**src/rtl/minv_mdiv_pkg.sv**
```systemverilog
// Shared types for the word ring register: FSM state encoding and width helpers.
package minv_mdiv;

  typedef enum logic {
    IDLE = 1'b0,
    ROT  = 1'b1
  } ring_state_t;

  // Position and step counters need at least one bit even for tiny rings.
  function automatic int pos_width(input int depth);
    return (depth > 1) ? $clog2(depth) : 1;
  endfunction

endpackage

```
**src/rtl/word_ring_reg_stage.sv**
```systemverilog
// One WIDTH-bit word stage: an enabled register with synchronous active-high reset.
module word_reg_stage #(
  parameter int WIDTH = 32
) (
  input  logic             clk,
  input  logic             rst,
  input  logic             en,
  input  logic [WIDTH-1:0] d,
  output logic [WIDTH-1:0] q
);

  logic [WIDTH-1:0] q_reg;

  always_ff @(posedge clk) begin
    if (rst) begin
      q_reg <= '0;
    end else if (en) begin
      q_reg <= d;
    end
  end

  assign q = q_reg;

endmodule

```
**src/rtl/word_ring_reg.sv**
```systemverilog
// DEPTH-word shift/rotate ring with an automatic full-turn rotation, position,
// fill level and wrap/done pulses.
module word_ring_reg
  import minv_mdiv::*;
#(
  parameter int WIDTH = 32,
  parameter int DEPTH = 8
) (
  input  logic                                 clk,
  input  logic                                 rst,
  input  logic                                 clr,
  input  logic [WIDTH-1:0]                     din,
  input  logic                                 shift_en,
  input  logic                                 rot_en,
  input  logic                                 rot_start,
  output logic [WIDTH-1:0]                     dout,
  output logic [WIDTH-1:0]                     head,
  output logic [minv_mdiv::pos_width(DEPTH)-1:0] pos,
  output logic [$clog2(DEPTH+1)-1:0]           fill,
  output logic                                 full,
  output logic                                 busy,
  output logic                                 wrap,
  output logic                                 done
);

  localparam int PW = minv_mdiv::pos_width(DEPTH);
  localparam int FW = $clog2(DEPTH + 1);
  localparam logic [PW-1:0] POS_LAST = PW'(DEPTH - 1);
  localparam logic [FW-1:0] FILL_MAX = FW'(DEPTH);

  ring_state_t      state_reg, state_next;
  logic [PW-1:0]    pos_reg, cnt_reg;
  logic [FW-1:0]    fill_reg;
  logic             wrap_reg, done_reg;
  logic             shift_do, rot_do, step, done_next;

  logic [WIDTH-1:0] stage_q [DEPTH];
  logic [WIDTH-1:0] stage_d [DEPTH];

  // Stage 0 takes din on a shift and the tail word on a rotate.
  assign stage_d[0] = shift_do ? din : stage_q[DEPTH-1];

  genvar gi;
  generate
    for (gi = 1; gi < DEPTH; gi++) begin : g_link
      assign stage_d[gi] = stage_q[gi-1];
    end
    for (gi = 0; gi < DEPTH; gi++) begin : g_stage
      word_reg_stage #(.WIDTH(WIDTH)) u_stage (
        .clk (clk),
        .rst (rst | clr),
        .en  (step),
        .d   (stage_d[gi]),
        .q   (stage_q[gi])
      );
    end
  endgenerate

  always_comb begin
    state_next = state_reg;
    shift_do   = 1'b0;
    rot_do     = 1'b0;
    done_next  = 1'b0;
    if (!clr) begin
      case (state_reg)
        IDLE: begin
          shift_do = shift_en;
          rot_do   = rot_en && !shift_en;
          if (rot_start && !shift_en) state_next = ROT;
        end
        ROT: begin
          rot_do = 1'b1;
          if (cnt_reg == POS_LAST) begin
            state_next = IDLE;
            done_next  = 1'b1;
          end
        end
        default: state_next = IDLE;
      endcase
    end else begin
      state_next = IDLE;
    end
  end

  assign step = shift_do | rot_do;

  always_ff @(posedge clk) begin
    if (rst) begin
      state_reg <= IDLE;
    end else begin
      state_reg <= state_next;
    end
  end

  always_ff @(posedge clk) begin
    if (rst || clr) begin
      pos_reg  <= '0;
      cnt_reg  <= '0;
      fill_reg <= '0;
      wrap_reg <= 1'b0;
      done_reg <= 1'b0;
    end else begin
      wrap_reg <= step && (pos_reg == POS_LAST);
      done_reg <= done_next;
      if (step) begin
        pos_reg <= (pos_reg == POS_LAST) ? '0 : pos_reg + 1'b1;
      end
      if (state_reg == ROT) begin
        cnt_reg <= (cnt_reg == POS_LAST) ? '0 : cnt_reg + 1'b1;
      end
      if (shift_do && fill_reg != FILL_MAX) begin
        fill_reg <= fill_reg + 1'b1;
      end
    end
  end

  assign dout = stage_q[DEPTH-1];
  assign head = stage_q[0];
  assign pos  = pos_reg;
  assign fill = fill_reg;
  assign full = (fill_reg == FILL_MAX);
  assign busy = (state_reg == ROT);
  assign wrap = wrap_reg;
  assign done = done_reg;

endmodule

```
**config.mk**
```make
export PLATFORM = ihp-sg13g2
export DESIGN_NAME = word_ring_reg
export DESIGN_NICKNAME = d
export VERILOG_FILES = /design/src/rtl/minv_mdiv_pkg.sv /design/src/rtl/word_ring_reg_stage.sv /design/src/rtl/word_ring_reg.sv
export SDC_FILE = /design/constraint.sdc
export NUM_CORES = 1
export LEC_CHECK = 0
export ABC_AREA = 1
export CAP_MARGIN = 15
export CELL_PAD_IN_SITES_DETAIL_PLACEMENT = 1
export CELL_PAD_IN_SITES_GLOBAL_PLACEMENT = 2
export CORE_MARGIN = 22
export CORE_UTILIZATION = 38
export DETAILED_ROUTE_END_ITERATION = 10
export DONT_BUFFER_PORTS = 1
export PLACE_DENSITY_LB_ADDON = 0.1
export SYNTH_ARGS = -nofsm -noshare
export SYNTH_HDL_FRONTEND = slang
export SYNTH_SLANG_ARGS = --single-unit
```
**constraint.sdc**
```tcl
create_clock -name clk -period 0.9 [get_ports clk]
set_clock_uncertainty 0.05 [all_clocks]
set_input_delay 0.225 -clock clk [delete_from_list [all_inputs] [get_ports clk]]
set_output_delay 0.225 -clock clk [all_outputs]
set_load 0.01 [all_outputs]
```
After elaboration in Yosys (flattened, before gate mapping) --
Cells that the tools add are included. Widths: inputs -> output; s select.
Word-level totals: register bits 269, input bits 38, output and inout bits 75, logic and storage cells 43
Cells by class: add/sub/neg operators 3, equality and inequality tests 4, mux-type cells 11, bitwise gates (word level) 3, reduce and logical (&&, ||, !) cells 8
Operators by type and width (count):
- $mux 32 | 1
- $add 3x1->3 const B | 2
- $eq 3x3->1 const B | 2
- $mux 1 | 6
- $mux 3 | 2
- $add 4x1->4 const B | 1
- $eq 4x4->1 const B | 1
- $logic_and 1x1->1 | 4
- $ne 4x4->1 const B | 1
- $pmux 1 s2 | 2
- $reduce_or 3->1 | 1
- $or 1x1->1 | 2
- $reduce_or 2->1 | 1
- $logic_not 1->1 | 1
- $logic_or 1x1->1 | 1
- $not 1->1 | 1

Longest topological paths before layout --
Gate-level depths: netlist of the first run.
depth after elaboration 6, gate-level depth with buffers 8, depth with buffers taken out 6

By module --
A second synthesis of the first run with hierarchy kept.
Second synthesis, totals: cell total of the unflattened synthesis 2002, area total of the unflattened synthesis 29861.4 µm²
Modules (own cells, without submodules):
- word_reg_stage | instances 8, cells each 237, area an instance 3514.5 µm², seq. area each 1567.6 µm²
- word_ring_reg | instances 1, cells each 106, area an instance 1745.5 µm², seq. area each 636.9 µm²

Worst setup path after synthesis of the first run --
No wires, ideal clock.
path type register to register, start point reg state_reg, in the netlist busy, end point reg g_stage[0].u_stage.q_reg[22], setup time 123 ps, data arrival time 800 ps, data required time 727 ps, setup slack -73 ps, stages on the path, launching flop included 8, buffers on the path 3, period minus slack after synthesis 973 ps, cell sequence dfrbpq_1 inv_4 nand3b_1 buf_8 buf_16 buf_16 o21ai_1 a21oi_2
Between the ends: cells in the longest elaborated chain, start to end 4, elaborated cells between the ends (all ways) 7, those cells by class mux (5); bitwise (2)
RTL lines:
- start: declaration | line word_ring_reg.sv:31 | ring_state_t state_reg, state_next;
- start signal: assignment | line word_ring_reg.sv:91 | state_reg <= state_next;
- $not 1->1
- $pmux 1 s2 | line word_ring_reg.sv:65 | case (state_reg)
- $mux 1 | line word_ring_reg.sv:64 | if (!clr) begin
- $or 1x1->1 | line word_ring_reg.sv:85 | assign step = shift_do | rot_do;
- end signal: assignment | line word_ring_reg_stage.sv:16 | q_reg <= '0;
- end signal: assignment | line word_ring_reg_stage.sv:18 | q_reg <= d;
- end: declaration | line word_ring_reg_stage.sv:12 | logic [WIDTH-1:0] q_reg;
Parallel ways exist; a longest one is shown, timed or not. A chain may end at the register's enable or synchronous reset.

Worst setup path in the final report of the first run --
start point reg state_reg, in the netlist busy, end point reg g_stage[0].u_stage.q_reg[25]
The elaborated chain is that of the path after synthesis.

==> results.toml, run 1 <==
[synthesis]
syn_area_sq_mm = 0.0220
yosys_warnings = 1
syn_area_per_cell_sq_um = 17.5
yosysTopAreaCell = "dfrbpq_1"
synth-seq-area-share = 0.599
synth_seq_cells = 269
ys_top_cells_by_area = "dfrbpq_1 (60%), o21ai_1 (11%), a21oi_1 (10%)"
synth_cell_types = 24
syn_inst = 1256
yosys.area.top_type_share = 0.599

[global_route]
grt_pass1_wl_um = 71700
grt_pass1_vias = 10400
grt_max_degree = 9
grtUsageTotal = 0.0749
antenna_found_initial = 0
grt_overflow = 0

[pwr]
power.leakage_nw = 1700
powerDensity_mw_per_mm2 = 944
ir_drop_mv = 28.2

[sta]
setup_slack_ns = -0.191
final_hold_viol_count = 0
slew_violations = 0
finalCritPeriodShare = 1.21
drv_fanout = 0
rsz0062_at_grt = "true"
post-route-min-period_ns = 1.09
setup_viol = 268
tns_ns = -37.59
fmax_ghz = 0.917
maxSlewHeadroom = 0.934
tightestPinTransition_ns = 0.165

[final_layout]
antenna_cells = 0
fin_area_sq_mm = 0.0331
largest_reg_flops = 256
layout_common_cells = "tiehi (269), o21ai_1 (257), dfrbpq_1 (244), inv_1 (230), a21oi_2 (172)"
syn2layout_area_growth_pct = 50.7
drive_gt1_frac = 0.298
n_fill_cell = 3409
layout.nets = 1790
final_common_cell = "tiehi"

[routing]
wl_metal3_um = 22500
antenna_left = 0
firstDrtPassIters = 4
num_vias = 9219
drt-vias-per-instance = 5.25
wl_um = 47000
routedWlPerCell_um = 26.8
wl_metal4_um = 140
drt_iter0_drc = 250
wl_metal2_um = 24300
drc = 0

[floorplanning]
io_pins = 113
rows = 63
core_sq_mm = 0.0573
n_tap_cell = 0
die_w_um = 285
die_y_um = 285
dieArea_sq_mm = 0.0810
start_util = 0.384

[setup_path]
crit_arrival_ns = 1.23
cp_max_fo = 8
worstPathRequired_ns = 1.04
end_kind = "flip-flop"
start_kind = "flip-flop"
crit_type = "reg -> reg"

[min_path]
hp-class = "in -> reg"

[cts]
insertion_delay_ns = 0.31
clkSinkCount = 269
clockBufferDepth = 3
cts-root-buf = "buf_8"
clkTransAtPathRegs_ns = 0.03
htreeDepth = 3
tritoncts = "done"
cts_buffers = 43

[placement]
post_dp_cell_area_sq_mm = 0.0253
dp_hpwl_um = 33400
port_buffers = 0
place.gp.congestion = 0.502

[run]
drv_cap = 0

[status]
violations = "negative setup slack"
run_status = "finished, violations left"
[what timing repair did]
action                     4_1_cts  5_1_grt
hold buffers                    32        1
gates resized for setup        431      121
cloned                           0        0
setup endpoints to repair      274      293
pin swaps                      161       79
setup buffers                   32       18
hold endpoints to repair        32        1
[synthesized netlist by cell type]
| master | count |
|---|---|
| nor3_1 | 4 |
| nor2_1 | 45 |
| nor2b_1 | 35 |
| a21oi_1 | 251 |
| buf_8 | 29 |
| a21o_1 | 1 |
| inv_4 | 2 |
| buf_2 | 33 |
| buf_16 | 8 |
| nor3_2 | 1 |
| nand3b_1 | 1 |
| nor2_2 | 1 |
| nand2_1 | 44 |
| inv_1 | 233 |
| buf_4 | 16 |
| o21ai_1 | 257 |
| buf_1 | 9 |
| nand2b_1 | 1 |
| dfrbpq_1 | 269 |
| nand2_2 | 1 |
| a21oi_2 | 11 |
| nand3_1 | 1 |
| nand4_1 | 2 |
| tiehi | 1 |
[where the power goes]
| part | internal (mW) | total, mW | switching, mW |
|---|---|---|---|
| logic | 1.75 | 3.08 | 1.33 |
| registers | 16.9 | 17.3 | 0.331 |
| clock network | 7.24 | 10.9 | 3.69 |
[kinds of logic (layout without fill, tap and decap cells)]
kind of cell,Yosys count,count (layout),share of synthesized area
flip-flops,269,269,0.599
other,1,269,0.000330
AND/OR/NAND/NOR,136,136,0.0496
AO/OA/AOI/OAI,520,520,0.217
buffers and inverters,330,563,0.133
[worst max-delay path, stage by stage (launching register included)]
cell      delay, ns
dfrbpq_2       0.20
inv_4          0.04
nand3b_1       0.05
buf_4          0.12
buf_16         0.09
nand2_2        0.08
buf_8          0.11
buf_16         0.08
nor2_2         0.07
a21oi_2        0.07
[layer usage]
metal,vias up,part of all wire,GRT usage
Metal4,0,0.0030,0.000107
Metal2,4133,0.52,0.171
Metal5,-,0,0
Metal3,33,0.48,0.132
Metal1,5053,-,-
[worst paths after layout]
path / from / to / slack [ns] / cells past startpoint
worst min-delay path: shift_en / busy$_SDFF_PP0_ / 0.11 / 4
worst max-delay path: busy$_SDFF_PP0_ / g_stage[0].u_stage.q[25]$_SDFFE_PP0P_ / -0.19 / 9
worst min register to register: g_stage[3].u_stage.q[3]$_SDFFE_PP0P_ / g_stage[4].u_stage.q[3]$_SDFFE_PP0P_ / 0.23 / 2
worst max register to register: busy$_SDFF_PP0_ / g_stage[0].u_stage.q[25]$_SDFFE_PP0P_ / -0.19 / 9
[through the flow]
step | instances | utilization | power [mW] | setup slack (ns) | hold WS, ns
2_1_floorplan | 1524 | - | 18.4 | -0.0428 | 0.217
3_3_place_gp | 1629 | 0.442 | 19.1 | -0.207 | 0.219
3_5_place_dp | 1633 | 0.442 | 19.1 | -0.414 | 0.227
4_1_cts | 1746 | 0.563 | 31.3 | -0.211 | 0.00181
5_1_grt | 1757 | 0.579 | 32.2 | -0.275 | 0.0867
6_report | 1757 | 0.579 | 31.3 | -0.191 | 0.108
[final cells by class]
| class | count | area (sq um) | area share |
|---|---|---|---|
| clock buffer | 50 | 2050 | 0.0619 |
| multi-input combinational | 656 | 6970 | 0.210 |
| tie | 269 | 1950 | 0.0589 |
| timing repair buffer | 278 | 7640 | 0.231 |
| inverter | 235 | 1310 | 0.0394 |
| sequential | 269 | 13200 | 0.399 |
(Power assumes the default switching activity.)
==> run 2, diff against run 1 <==
--- a/config.mk
+++ b/config.mk
@@ -10,7 +10,7 @@
 export CELL_PAD_IN_SITES_DETAIL_PLACEMENT = 1
 export CELL_PAD_IN_SITES_GLOBAL_PLACEMENT = 2
 export CORE_MARGIN = 22
-export CORE_UTILIZATION = 38
+export CORE_UTILIZATION = 42
 export DETAILED_ROUTE_END_ITERATION = 10
 export DONT_BUFFER_PORTS = 1
 export PLACE_DENSITY_LB_ADDON = 0.1
==> constraint.sdc (replaced) <==
create_clock -name clk -period 1.25 [get_ports clk]
set_clock_uncertainty 0.05 [all_clocks]
set_input_delay 0.3125 -clock clk [delete_from_list [all_inputs] [get_ports clk]]
set_output_delay 0.3125 -clock clk [all_outputs]
set_load 0.01 [all_outputs]
==> results.toml, run 2 (synthesis results as in run 1) <==
[setup_path]
crit_arrival_ns = 1.30
end_kind = "flip-flop"
path_depth = 8
path_delay_family = "buffers and inverters"
cp_max_fo = 8
ff2ff_path_depth = 7
cp_slowest_cell = "buf_2"
worstPathRequired_ns = 1.37
start_kind = "input port"
worst-path-buf-inv = 5
critical-path-max-stage-delay_ns = 0.19
cp_cell_sequence = "nor2_2, buf_2, buf_8, buf_8, buf_1, buf_2, o21ai_1, a21oi_1"
crit_type = "in -> reg"

[final_layout]
layout.nets = 1687
fin_cells = 1654
layout_common_cells = "tiehi (269), dfrbpq_1 (264), o21ai_1 (257), a21oi_1 (251), inv_1 (232)"
n_fill_cell = 3470
antenna_cells = 0
largest_reg_flops = 256
drive_gt1_frac = 0.0979
final_common_cell = "tiehi"
final_util = 0.506
fin_area_sq_mm = 0.0262
syn2layout_area_growth_pct = 19.3

[sta]
setup_viol = 0
fmax_ghz = 0.847
post-route-min-period_ns = 1.18
slew_violations = 0
maxSlewHeadroom = 0.912
rsz0062_at_grt = "false"
fin_hold_ws_ns = 0.0678
drv_fanout = 0
final_hold_viol_count = 0
setup_slack_ns = 0.0688
tightestPinTransition_ns = 0.220
finalCritPeriodShare = 0.945
tns_ns = 0

[placement]
place.gp.congestion = 0.478
dp_slack_ns = -0.298
dp_hpwl_um = 32000
post_dp_cell_area_sq_mm = 0.0241
port_buffers = 0
dp.cells = 1603

[run]
drv_cap = 0

[floorplanning]
core_sq_mm = 0.0518
start_util = 0.424
n_tap_cell = 0
io_pins = 113
die_y_um = 273
dieArea_sq_mm = 0.0744
die_w_um = 273
rows = 60

[pwr]
powerDensity_mw_per_mm2 = 812
power.leakage_nw = 1600
finalPower_mw = 21.3
ir_drop_mv = 15.2

[cts]
cts-root-buf = "buf_8"
tritoncts = "done"
cts_buffers = 43
htreeDepth = 3
clkSinkCount = 269
insertion_delay_ns = 0.31
clockBufferDepth = 3
clkTransAtPathRegs_ns = 0.03

[global_route]
grt_pass1_wl_um = 65400
antenna_found_initial = 0
grt_pass1_vias = 10000
grt_max_degree = 9
grt_overflow = 0
grtUsageTotal = 0.0743

[routing]
wl_um = 41600
antenna_left = 0
drc = 0
drt-vias-per-instance = 5.28
firstDrtPassIters = 4
drt_iter0_drc = 251
routedWlPerCell_um = 25.1
num_vias = 8734

[min_path]
whs_path_depth = 2
hp-class = "in -> reg"

[status]
run_status = "complete, no violations"
## run 2: cell count changes in the layout (fill, tap and decap cells not counted), sizes merged
cell | previous run | this run
dlygate4sd3 | 33 | 0
buf | 295 | 225
## run 2: layout make-up
type,instances,area (sq um),share of cell area
Tie cell,269,1950,0.0744
Clock buffer,50,2050,0.0782
Multi-Input combinational cell,656,5870,0.224
Timing Repair Buffer,175,1870,0.0715
Sequential cell,269,13200,0.503
Inverter,235,1290,0.0493
## run 2: worst paths after layout
check / from / end / slack (ns)
setup / recovery: clr / g_stage[5].u_stage.q[4]$_SDFFE_PP0P_ / 0.07
hold / removal: din[6] / g_stage[0].u_stage.q[6]$_SDFFE_PP0P_ / 0.07
setup reg to reg: busy$_SDFF_PP0_ / g_stage[5].u_stage.q[28]$_SDFFE_PP0P_ / 0.11
hold reg to reg: g_stage[5].u_stage.q[26]$_SDFFE_PP0P_ / g_stage[6].u_stage.q[26]$_SDFFE_PP0P_ / 0.23
## run 2: metal layers
metal	GRT usage	up-vias	routed length, um
Metal1	-	4811	-
Metal2	0.161	3911	20200
Metal3	0.138	12	21300
Metal4	0	0	95
Metal5	0	-	0
## run 2: where the power goes
part	internal (mW)	switching (mW)
logic	0.373	0.668
registers	12.2	0.232
clock network	5.22	2.63
total	17.8	3.53
## run 2: timing repair
action	CTS	global route
cloned	0	0
setup buffers	0	1
hold buffers	0	0
pin swaps	1	3
resized for setup	0	13
setup endpoints to repair	1	60
